## src/rtl/rst_seq_pkg.sv

```systemverilog
// Reset sequencer shared types: FSM state encodings and
// the down-counter width helper.
package rst_seq_pkg;

  typedef enum logic [1:0] {
    ST_ASSERT  = 2'd0,
    ST_HOLD    = 2'd1,
    ST_RELEASE = 2'd2,
    ST_DONE    = 2'd3
  } state_t;

  function automatic int cnt_width(input int hold, input int gap);
    int m;
    m = (hold > gap) ? hold : gap;
    return $clog2(m) + 1;
  endfunction

endpackage

```

## src/rtl/rst_seq_cnt.sv

```systemverilog
// Loadable saturating down-counter with zero flag.
// Ports: clk, rst (sync), load, load_val -> cnt, zero.
module rst_seq_cnt #(
  parameter int W = 4
) (
  input  logic         clk,
  input  logic         rst,
  input  logic         load,
  input  logic [W-1:0] load_val,
  output logic [W-1:0] cnt,
  output logic         zero
);

  always_ff @(posedge clk) begin
    if (rst)
      cnt <= '0;
    else if (load)
      cnt <= load_val;
    else if (cnt != '0)
      cnt <= cnt - 1'b1;
  end

  assign zero = (cnt == '0);

endmodule

```

## src/rtl/rst_seq_ctrl.sv

```systemverilog
// Staged reset release for NUM_DOMAINS domains with sw reset.
// Ports: CLK, RST, SW_RST_REQ -> SW_RST_ACK, DOM_RST, RST_DONE.
module rst_seq_ctrl
  import rst_seq_pkg::*;
#(
  parameter int NUM_DOMAINS = 4,
  parameter int HOLD_CYCLES = 16,
  parameter int STAGE_GAP   = 8
) (
  input  logic                   CLK,
  input  logic                   RST,
  input  logic                   SW_RST_REQ,
  output logic                   SW_RST_ACK,
  output logic [NUM_DOMAINS-1:0] DOM_RST,
  output logic                   RST_DONE
);

  if (NUM_DOMAINS < 1 || NUM_DOMAINS > 16) begin : g_bad_nd
    $error("rst_seq_ctrl: NUM_DOMAINS must be 1..16");
  end
  if (HOLD_CYCLES < 1) begin : g_bad_hold
    $error("rst_seq_ctrl: HOLD_CYCLES must be >= 1");
  end
  if (STAGE_GAP < 1) begin : g_bad_gap
    $error("rst_seq_ctrl: STAGE_GAP must be >= 1");
  end

  localparam int CW = cnt_width(HOLD_CYCLES, STAGE_GAP);
  localparam int IW = (NUM_DOMAINS > 1) ? $clog2(NUM_DOMAINS) : 1;

  // Counter holds N-1 so the zero flag lines up with edge N.
  localparam logic [CW-1:0] HOLD_LD = CW'(HOLD_CYCLES - 1);
  localparam logic [CW-1:0] GAP_LD  = CW'(STAGE_GAP - 1);
  localparam logic [IW-1:0] LAST    = IW'(NUM_DOMAINS - 1);

  state_t state, state_n;
  logic [IW-1:0] idx, idx_n;
  logic [NUM_DOMAINS-1:0] dom, dom_n;
  logic done, done_n;
  logic ack, ack_n;
  logic ld;
  logic [CW-1:0] ld_val;
  logic [CW-1:0] cnt;
  logic zero;

  rst_seq_cnt #(.W(CW)) u_cnt (
    .clk      (CLK),
    .rst      (RST),
    .load     (ld),
    .load_val (ld_val),
    .cnt      (cnt),
    .zero     (zero)
  );

  always_comb begin
    state_n = state;
    idx_n   = idx;
    dom_n   = dom;
    done_n  = done;
    ack_n   = 1'b0;
    ld      = 1'b0;
    ld_val  = HOLD_LD;
    unique case (state)
      ST_ASSERT: begin
        dom_n   = '1;
        done_n  = 1'b0;
        idx_n   = '0;
        ld      = 1'b1;
        state_n = ST_HOLD;
      end
      ST_HOLD: begin
        if (zero) begin
          dom_n[0] = 1'b0;
          if (NUM_DOMAINS == 1) begin
            state_n = ST_DONE;
          end else begin
            state_n = ST_RELEASE;
            idx_n   = IW'(1);
            ld      = 1'b1;
            ld_val  = GAP_LD;
          end
        end
      end
      ST_RELEASE: begin
        if (zero) begin
          dom_n = dom & ~(NUM_DOMAINS'(1) << idx);
          if (idx == LAST) begin
            state_n = ST_DONE;
          end else begin
            idx_n  = idx + 1'b1;
            ld     = 1'b1;
            ld_val = GAP_LD;
          end
        end
      end
      ST_DONE: begin
        // A request already held on arrival counts as new.
        if (SW_RST_REQ) begin
          dom_n   = '1;
          done_n  = 1'b0;
          ack_n   = 1'b1;
          idx_n   = '0;
          ld      = 1'b1;
          state_n = ST_HOLD;
        end else begin
          done_n = 1'b1;
        end
      end
      default: state_n = ST_ASSERT;
    endcase
  end

  always_ff @(posedge CLK) begin
    if (RST) begin
      state <= ST_ASSERT;
      idx   <= '0;
      dom   <= '1;
      done  <= 1'b0;
      ack   <= 1'b0;
    end else begin
      state <= state_n;
      idx   <= idx_n;
      dom   <= dom_n;
      done  <= done_n;
      ack   <= ack_n;
    end
  end

  assign DOM_RST    = dom;
  assign RST_DONE   = done;
  assign SW_RST_ACK = ack;

endmodule

```

## config.mk

```make
export PLATFORM = ihp-sg13g2
export DESIGN_NAME = rst_seq_ctrl
export DESIGN_NICKNAME = d
export VERILOG_FILES = /design/src/rtl/rst_seq_pkg.sv /design/src/rtl/rst_seq_cnt.sv /design/src/rtl/rst_seq_ctrl.sv
export SDC_FILE = /design/constraint.sdc
export NUM_CORES = 1
export LEC_CHECK = 0
export BUFFER_PORTS_ARGS = -buffer_cell sg13g2_buf_2
export CORE_AREA = 20 20 83 86
export CTS_CLUSTER_DIAMETER = 40
export DETAILED_ROUTE_END_ITERATION = 8
export DIE_AREA = 0 0 103 106
export GPL_TIMING_DRIVEN = 1
export PLACE_DENSITY = 0.6
export SYNTH_ARGS = -nofsm -noshare
export SYNTH_HDL_FRONTEND = slang
export SYNTH_HIERARCHICAL = 1
export SYNTH_SLANG_ARGS = --single-unit
```

## constraint.sdc

```tcl
create_clock -name CLK -period 2.2 [get_ports CLK]
set_input_delay 0.66 -clock CLK [delete_from_list [all_inputs] [get_ports CLK]]
set_output_delay 0.66 -clock CLK [all_outputs]
set_load 0.01 [all_outputs]
```

==> results.json, run 1 <==
{
  "skew_ps": 7.26,
  "n_antenna_cell": 0,
  "start_kind": "register",
  "fin_ws_ps": 636,
  "rr_endpoint": "u_cnt/cnt[3]",
  "hpwl_um": 1680,
  "synth.area.mux_share": 0.0256,
  "synth-compound-area-share": 0.135,
  "rsz0062_at_grt": "no",
  "dieArea_sq_um": 10900,
  "critPathSlowestCell": "nor2b_2",
  "yosysTopAreaCellShare": 0.471,
  "final_cell_mix": "tiehi (18), dfrbpq_1 (15), buf_2 (13), nor2b_1 (10), o21ai_1 (10)",
  "drv_fanout": 0,
  "grt_busiest_layer": "Metal2",
  "cp_max_fo": 8,
  "metal2_usage": 0.0878,
  "power_switching_mw": 0.275,
  "cp.required_ps": 2260,
  "use_metal3": 0.0490,
  "antenna_found_initial": 0,
  "min_period_ps": 1560,
  "clkPwrFrac": 0.116,
  "p_comb_frac": 0.339,
  "fin_crit_sh": 0.711,
  "avgRoutedWirePerCell_um": 17.6,
  "layout-drive-gt1-share": 0.171,
  "path_class": "reg -> reg",
  "ant_nets": 0,
  "syn_to_final_growth_pct": 11.9,
  "cp_num_buf_inv": 2,
  "reg2reg_depth": 10,
  "hold_start": "DOM_RST[3]",
  "cp_top_family": "simple AND/OR/NAND/NOR gates",
  "use_metal4": 0,
  "cap_violations": 0,
  "tap_cells": 0,
  "path_cells": "nor4_2 > nor2b_2 > mux2_2 > mux2_2 > nand2_1 > inv_1 > buf_1 > nor2_1 > and2_1 > nor4_2",
  "arrival_ps": 1630,
  "holdPathEnd": "DOM_RST[3]",
  "drt-initial-drc-count": 52,
  "nets": 127,
  "dieWidth_um": 103,
  "fillers": 236,
  "routed_via_density": 5.19,
  "pwr-share-seq": 0.544,
  "hold_viol": 0,
  "max_slew_margin": 0.933,
  "synth_seq_area_share": 0.471,
  "track_usage": 0.0328,
  "drc": 0,
  "numCtsBuffers": 5,
  "power_density_nw_per_um2": 546,
  "max_stage_delay_ps": 230,
  "grt_pass1_vias": 639,
  "p_int_mw": 0.678,
  "grt_pass1_wl_um": 3660,
  "port_buffers": 8,
  "gp_congestion": 0.460,
  "syn_area_per_cell_sq_um": 16.9,
  "power.total_mw": 0.953,
  "num_vias": 638,
  "outcome": "finished clean",
  "initial_core_util": 0.413,
  "cts_tree": "done",
  "switching_share": 0.288,
  "h-tree-depth": 2,
  "synth_comb_area_leader": "simple AND/OR/NAND/NOR gates",
  "ir_drop_uv": 1730,
  "setup_viol": 0,
  "cts_resized": 0,
  "final_core_util": 0.462,
  "pre_cts_ws_ps": 546,
  "synth_top_cell_by_area": "dfrbpq_1",
  "clock_latency_ps": 190,
  "wirelength_um": 2170,
  "cts.sinks": 15,
  "grt_max_degree": 9,
  "grt-ovfl-total": 0,
  "ioPinCount": 9,
  "yosys.area_share.simple": 0.277,
  "whs_path_depth": 1,
  "synthCells": 92,
  "tightest_slew_ps": 168,
  "ys_types": 27,
  "std_cell_rows": 16,
  "synth_xor_area_frac": 0.00931,
  "r2r_setup_slack_ps": 640,
  "final-max-slew-violation-count": 0,
  "clockRootBuffer": "buf_2",
  "synth.cell_area_sq_um": 1560,
  "cts.clk_slew.worst_paths_ps": 50,
  "postCtsSetupBuffers": 0,
  "clock.fmax_ghz": 0.640,
  "coreArea_sq_um": 3770,
  "multi_input_area_sq_um": 697,
  "clockBufferDepth": 2,
  "final-seq-area_sq_um": 735,
  "rr_startpoint": "u_cnt/cnt[1]",
  "setup_tns_ps": 0,
  "holdWs_ps": 311,
  "layout_commonest_cell": "tiehi",
  "hold_buffers": 0,
  "fp.dieH_um": 106,
  "drt_pass1_iterations": 4,
  "synth.ff_latch_count": 15,
  "ys_warn_count": 4,
  "hp-class": "reg -> reg",
  "p_leak_nw": 131,
  "endpoint_kind": "register",
  "netlist_top_cells_area": "dfrbpq_1 (47%), nor2b_1 (5.8%), o21ai_1 (5.8%)"
}
[power by group through the flow]
| stage | Sequential, mW | Clock, mW | Combinational [mW] |
|---|---|---|---|
| after detailed placement | 0.525 | 0 | 0.325 |
| after global routing | 0.529 | 0.128 | 0.364 |
| after CTS | 0.520 | 0.115 | 0.327 |
| after floorplan | 0.513 | 0 | 0.314 |
| after global placement | 0.524 | 0 | 0.320 |
| final | 0.519 | 0.111 | 0.323 |
[synthesized netlist by cell type]
cell type  count
a21o_1         4
a21oi_1        6
a221oi_1       1
and2_1         2
buf_16         1
buf_4          1
buf_8          1
dfrbpq_1      15
inv_1          4
mux2_2         2
nand2_1        7
nand2b_1       2
nand2b_2       1
nand3_1        2
nand3b_1       3
nor2_1         7
nor2b_1       10
nor2b_2        2
nor3_1         1
nor4_2         2
o21ai_1       10
or3_1          2
or3_2          1
or4_1          1
tiehi          2
tielo          1
xor2_1         1
[through the flow]
| stage | area [sq um] | instances |
|---|---|---|
| detailed placement | 1690 | 117 |
| CTS | 1740 | 123 |
| finish | 1740 | 123 |
| global route | 1740 | 123 |
| global placement | 1690 | 117 |
| floorplan | 1670 | 108 |
[state kept, by name, indices dropped and copies added (netlist names)]
register	cells
idx	2
RST_DONE	1
u_cnt/cnt	5
state	2
SW_RST_ACK	1
DOM_RST	4
[layer usage]
layer / part of all wire / up-vias / wire (um)
Metal1: - / 363 / -
Metal2: 0.57 / 269 / 1240
Metal3: 0.42 / 6 / 917
Metal4: 0.0041 / 0 / 9
Metal5: 0 / - / 0
[cells by family after synthesis]
group,count (synthesis)
simple gates,43
buf+inv,7
xor+xnor,1
other cells,3
flops,15
compound gates,21
mux,2
[worst max-delay path by stage]
stage / end / cells after the start / slack [ps] / from
2_1_floorplan: u_cnt/cnt[0] / 7 / 750 / SW_RST_REQ
4_1_cts: u_cnt/cnt[3] / 10 / 630 / u_cnt/cnt[1]
5_1_grt: u_cnt/cnt[3] / 10 / 510 / u_cnt/cnt[1]
6_report: u_cnt/cnt[3] / 10 / 640 / u_cnt/cnt[1]
3_5_place_dp: u_cnt/cnt[0] / 8 / 550 / SW_RST_REQ
3_3_place_gp: u_cnt/cnt[0] / 8 / 570 / SW_RST_REQ
[cell type report]
class / count / share of cell area
timing repair buffer: 12 / 0.0583
tie: 19 / 0.0791
clock buffer: 5 / 0.0260
inverter: 4 / 0.0125
multi-input combinational: 67 / 0.400
clock inverter: 1 / 0.00312
sequential: 15 / 0.421
No activity file was read; power rests on OpenSTA's default activity.
==> inputs of run 2 (changes only) <==
PLACE_DENSITY = 0.63   (was 0.6)
clock period = 1.4 ns   (was 2.2 ns; I/O delays follow)
==> run 2 against run 1 <==
  * Sequential power rose by 56%
  * Fmax is 26% higher
  * Cell area is 2.8% higher
  * Die area is the same
  * Via count grew 6.0%
  * Routed wire length about the same
  * Sequential cell count stayed put
  * Clock skew decreased by 3.6 ps
  * Global-route usage about the same
  * Core utilization is 1.3 points higher
  * First-iteration DRC count fell by 9.6%
  * Setup slack got worse by 480 ps
  * Critical path type unchanged
  * Largest cell class unchanged
==> results.json, run 2 (synthesis gave the netlist of run 1 again) <==
{
  "hp-class": "reg -> reg",
  "std_cell_rows": 16,
  "p_leak_nw": 127,
  "min_period_ps": 1240,
  "cts.sinks": 15,
  "multi_input_area_sq_um": 697,
  "hpwl_um": 1690,
  "final_cell_mix": "tiehi (18), dfrbpq_1 (14), buf_2 (13), nor2b_1 (10), o21ai_1 (10)",
  "drc": 0,
  "cp_max_fo": 7,
  "avgRoutedWirePerCell_um": 17.1,
  "tap_cells": 0,
  "pwr-share-seq": 0.517,
  "clock_latency_ps": 180,
  "switching_share": 0.283,
  "dr_wl_metal3_um": 911,
  "drt_pass1_iterations": 4,
  "num_vias": 676,
  "regMostFlops": "u_cnt/cnt",
  "postCtsSetupBuffers": 0,
  "layout_commonest_cell": "tiehi",
  "layout-drive-gt1-share": 0.189,
  "reg2reg_depth": 9,
  "rr_startpoint": "u_cnt/cnt[2]",
  "coreArea_sq_um": 3770,
  "tightest_slew_ps": 157,
  "p_comb_frac": 0.379,
  "numCtsBuffers": 5,
  "track_usage": 0.0325,
  "rr_endpoint": "u_cnt/cnt[3]",
  "h-tree-depth": 2,
  "clockRootBuffer": "buf_2",
  "final-max-slew-violation-count": 0,
  "cap_violations": 0,
  "fillers": 243,
  "power.total_mw": 1.56,
  "endpoint_kind": "register",
  "rsz0062_at_grt": "no",
  "drt-initial-drc-count": 47,
  "cp.required_ps": 1440,
  "endpoint": "u_cnt/cnt[3]",
  "final_core_util": 0.475,
  "wirelength_um": 2170,
  "clock.fmax_ghz": 0.805,
  "cts.clk_slew.worst_paths_ps": 50,
  "ir_drop_uv": 5490,
  "ant_nets": 0,
  "path_class": "reg -> reg",
  "fin_cells": 127,
  "clockBufferDepth": 2,
  "dpl.cell_count": 121,
  "hold_viol": 0,
  "arrival_ps": 1280,
  "largest_reg_flops": 5,
  "n_antenna_cell": 0,
  "skew_ps": 3.65,
  "gp_congestion": 0.453,
  "drv_fanout": 0,
  "fp.dieH_um": 106,
  "wl_metal4_um": 49,
  "setup_viol": 0,
  "antenna_found_initial": 0,
  "outcome": "finished clean",
  "wl_metal2_um": 1210,
  "start_kind": "register",
  "grt_pass1_vias": 668,
  "power_density_nw_per_um2": 872,
  "setup_tns_ps": 0,
  "final-seq-area_sq_um": 737,
  "nets": 131,
  "fin_crit_sh": 0.887,
  "clkPwrFrac": 0.104,
  "r2r_setup_slack_ps": 160,
  "port_buffers": 8,
  "max_slew_margin": 0.937,
  "grt-ovfl-total": 0,
  "grt_max_degree": 9,
  "dieWidth_um": 103,
  "initial_core_util": 0.413,
  "ioPinCount": 9,
  "routed_via_density": 5.32,
  "crit_start": "u_cnt/cnt[2]",
  "p_int_mw": 1.12,
  "grt_pass1_wl_um": 3720,
  "cts_tree": "done",
  "syn_to_final_growth_pct": 15.0,
  "power_switching_mw": 0.443,
  "dieArea_sq_um": 10900
}
-- run 2: layer usage --
metal | part of all wire | up-vias | global-route usage
Metal4 | 0.023 | 0 | 0
Metal5 | 0 | - | 0
Metal2 | 0.56 | 289 | 0.0892
Metal1 | - | 377 | -
Metal3 | 0.42 | 10 | 0.0471
-- run 2: repair_timing --
item / in CTS / in global routing
resized for setup: 0 / 2
endpoints found under the setup margin: 0 / 3
endpoints found under the hold margin: 0 / 0
hold buffers: 0 / 0
-- run 2: worst min-delay path by stage --
stage	start	endpoint	slack, ps	cells after the start
final	DOM_RST[2]	DOM_RST[2]	310	1
after global routing	DOM_RST[3]	DOM_RST[3]	330	1
after CTS	DOM_RST[3]	DOM_RST[3]	320	1
after detailed placement	DOM_RST[3]	DOM_RST[3]	300	1
after global placement	DOM_RST[3]	DOM_RST[3]	300	1
after floorplan	idx[1]	idx[1]	290	2
-- run 2: final cells by class --
type	count	area share
clock inverter	1	0.00304
tie	19	0.0769
multi-input combinational	67	0.389
sequential	15	0.411
timing repair buffer	16	0.0820
inverter	4	0.0132
clock buffer	5	0.0253
-- run 2: stage by stage --
stage	hold slack, ps	cell area [sq um]	worst slack, ps
global placement	299	1740	76.1
finish	313	1790	159
detailed placement	303	1740	65.2
CTS	316	1790	52.5
floorplan	292	1670	108
global route	328	1790	16.0
-- run 2: power by group through the flow --
stage	clock, mW	sequential (mW)	combinational (mW)
final	0.163	0.808	0.593
after global routing	0.189	0.821	0.667
after CTS	0.169	0.806	0.589
after detailed placement	0	0.814	0.586
after global placement	0	0.814	0.578
after floorplan	0	0.805	0.493
-- run 2: worst max-delay path, stage by stage (launching register included) --
cell and delay, ps:
dfrbpq_2 210, nor4_2 140, nor2b_2 150, mux2_2 120, mux2_2 100, nand2_1 60, inv_2 60, buf_8 90
nor3_1 50, nor4_2 120
==> inputs of run 3 (changes only) <==
PLACE_DENSITY = 0.6   (was 0.63)
SLEW_MARGIN = 15   (was not set)
clock period = 1.5 ns   (was 1.4 ns; I/O delays follow)
==> run 3 against run 2 <==
  * Routed wire length shrank 1.2%
  * Largest power group unchanged
  * Setup slack worse by 13 ps
  * Critical endpoint is now u_cnt/cnt[2]
  * Via count is 1.3% lower
  * Fmax down 8.4%
  * Worst hold slack got worse by 0.53 ps
  * First-iteration DRC count down 85%
  * Clock power decreased by 5%
  * Clock-buffer cell count did not move
==> results.json, run 3 (synthesis gave the netlist of run 1 again) <==
{
  "crit_start": "u_cnt/cnt[2]",
  "grt_pass1_wl_um": 3630,
  "avgRoutedWirePerCell_um": 17.0,
  "max_slew_margin": 0.939,
  "start_kind": "register",
  "path_cells": "nor4_2 > nor2b_2 > mux2_2 > mux2_2 > nand2_1 > inv_2 > buf_1 > nor2b_1 > a221oi_1",
  "max_stage_delay_ps": 210,
  "dieWidth_um": 103,
  "r2r_setup_slack_ps": 150,
  "p_leak_nw": 130,
  "port_buffers": 8,
  "hpwl_um": 1640,
  "final-max-slew-violation-count": 0,
  "endpoint_kind": "register",
  "cts.sinks": 15,
  "fin_cells": 126,
  "cp_num_buf_inv": 2,
  "numCtsBuffers": 5,
  "clock_latency_ps": 180,
  "skew_ps": 4.86,
  "grt_pass1_vias": 673,
  "hold_viol": 0,
  "largest_reg_flops": 5,
  "path_common_cell": "mux2_2",
  "clock.fmax_ghz": 0.738,
  "p_int_mw": 1.02,
  "cts_tree": "done",
  "hold_start": "DOM_RST[0]",
  "min_period_ps": 1350,
  "holdWs_ps": 312,
  "pwr-share-seq": 0.538,
  "cp.required_ps": 1540,
  "dpl.cell_count": 119,
  "gp_congestion": 0.463,
  "layout-drive-gt1-share": 0.190,
  "setup_viol": 0,
  "routed_via_density": 5.29,
  "power_density_nw_per_um2": 804,
  "clockRootBuffer": "buf_2",
  "final_cell_mix": "tiehi (18), dfrbpq_1 (13), buf_2 (13), nor2b_1 (10), o21ai_1 (10)",
  "hp-class": "reg -> reg",
  "arrival_ps": 1400,
  "fp.dieH_um": 106,
  "layout_commonest_cell": "tiehi",
  "hold_buffers": 0,
  "ant_nets": 0,
  "cts.clk_slew.worst_paths_ps": 50,
  "num_vias": 667,
  "cap_violations": 0,
  "fin_crit_sh": 0.903,
  "path_class": "reg -> reg",
  "coreArea_sq_um": 3770,
  "track_usage": 0.0310,
  "clkPwrFrac": 0.109,
  "grt_max_degree": 9,
  "drv_fanout": 0,
  "h-tree-depth": 2,
  "ir_drop_uv": 3210,
  "power_switching_mw": 0.408,
  "power.total_mw": 1.42,
  "antenna_found_initial": 0,
  "outcome": "finished clean",
  "syn_to_final_growth_pct": 13.6,
  "rr_startpoint": "u_cnt/cnt[2]",
  "wirelength_um": 2140,
  "grt-ovfl-total": 0,
  "drc": 0,
  "drt-initial-drc-count": 7,
  "initial_core_util": 0.413,
  "tap_cells": 0,
  "p_comb_frac": 0.353,
  "tightest_slew_ps": 152,
  "nets": 130,
  "clockBufferDepth": 2,
  "critPathSlowestCell": "dfrbpq_1",
  "n_antenna_cell": 0,
  "std_cell_rows": 16,
  "ioPinCount": 9,
  "regMostFlops": "u_cnt/cnt",
  "cp_max_fo": 8,
  "switching_share": 0.286,
  "dieArea_sq_um": 10900,
  "drt_pass1_iterations": 4,
  "cp_top_family": "simple AND/OR/NAND/NOR gates"
}
run 3: cell count changes in the layout (fill, tap and decap cells not counted), sizes merged:
cell	delta
buf	-1
run 3: metrics by stage:
stage               setup slack, ps  TNS, ps  utilization  instance area, sq um
global route                  -1.86    -1.86        0.469                  1770
floorplan                       208        0            -                  1670
finish                          145        0        0.469                  1770
CTS                            61.3        0        0.466                  1760
detailed placement             91.5        0        0.452                  1710
global placement                113        0        0.452                  1710
run 3: final timing paths:
| path | end | cells after the start |
|---|---|---|
| max reg2reg | u_cnt/cnt[2] | 9 |
| max | u_cnt/cnt[2] | 9 |
| min reg2reg | DOM_RST[0] | 1 |
| min | DOM_RST[0] | 1 |
run 3: power by group through the flow:
stage          logic, mW  clock network (mW)  registers, mW
2_1_floorplan      0.460                   0          0.752
3_3_place_gp       0.484                   0          0.767
3_5_place_dp       0.487                   0          0.768
4_1_cts            0.492               0.160          0.761
5_1_grt            0.560               0.177          0.777
6_report           0.503               0.155          0.766
run 3: layer usage:
layer	global-route usage	vias to the layer above	wire, um
Metal1	-	370	-
Metal5	0	-	0
Metal3	0.0477	8	910
Metal2	0.0814	289	1210
Metal4	0	0	20
run 3: repair_timing:
| item | CTS | global route |
|---|---|---|
| gates resized for setup | 0 | 3 |
| endpoints found under the setup margin | 0 | 3 |
| setup buffers | 0 | 1 |
run 3: cell type report:
| type | count | area (sq um) |
|---|---|---|
| Timing Repair Buffer | 15 | 123 |
| Sequential cell | 15 | 738 |
| Multi-Input combinational cell | 67 | 697 |
| Tie cell | 19 | 138 |
| Fill cell | 232 | 2000 |
| Clock buffer | 5 | 45.4 |
| Clock inverter | 1 | 5.44 |
| Inverter | 4 | 23.6 |
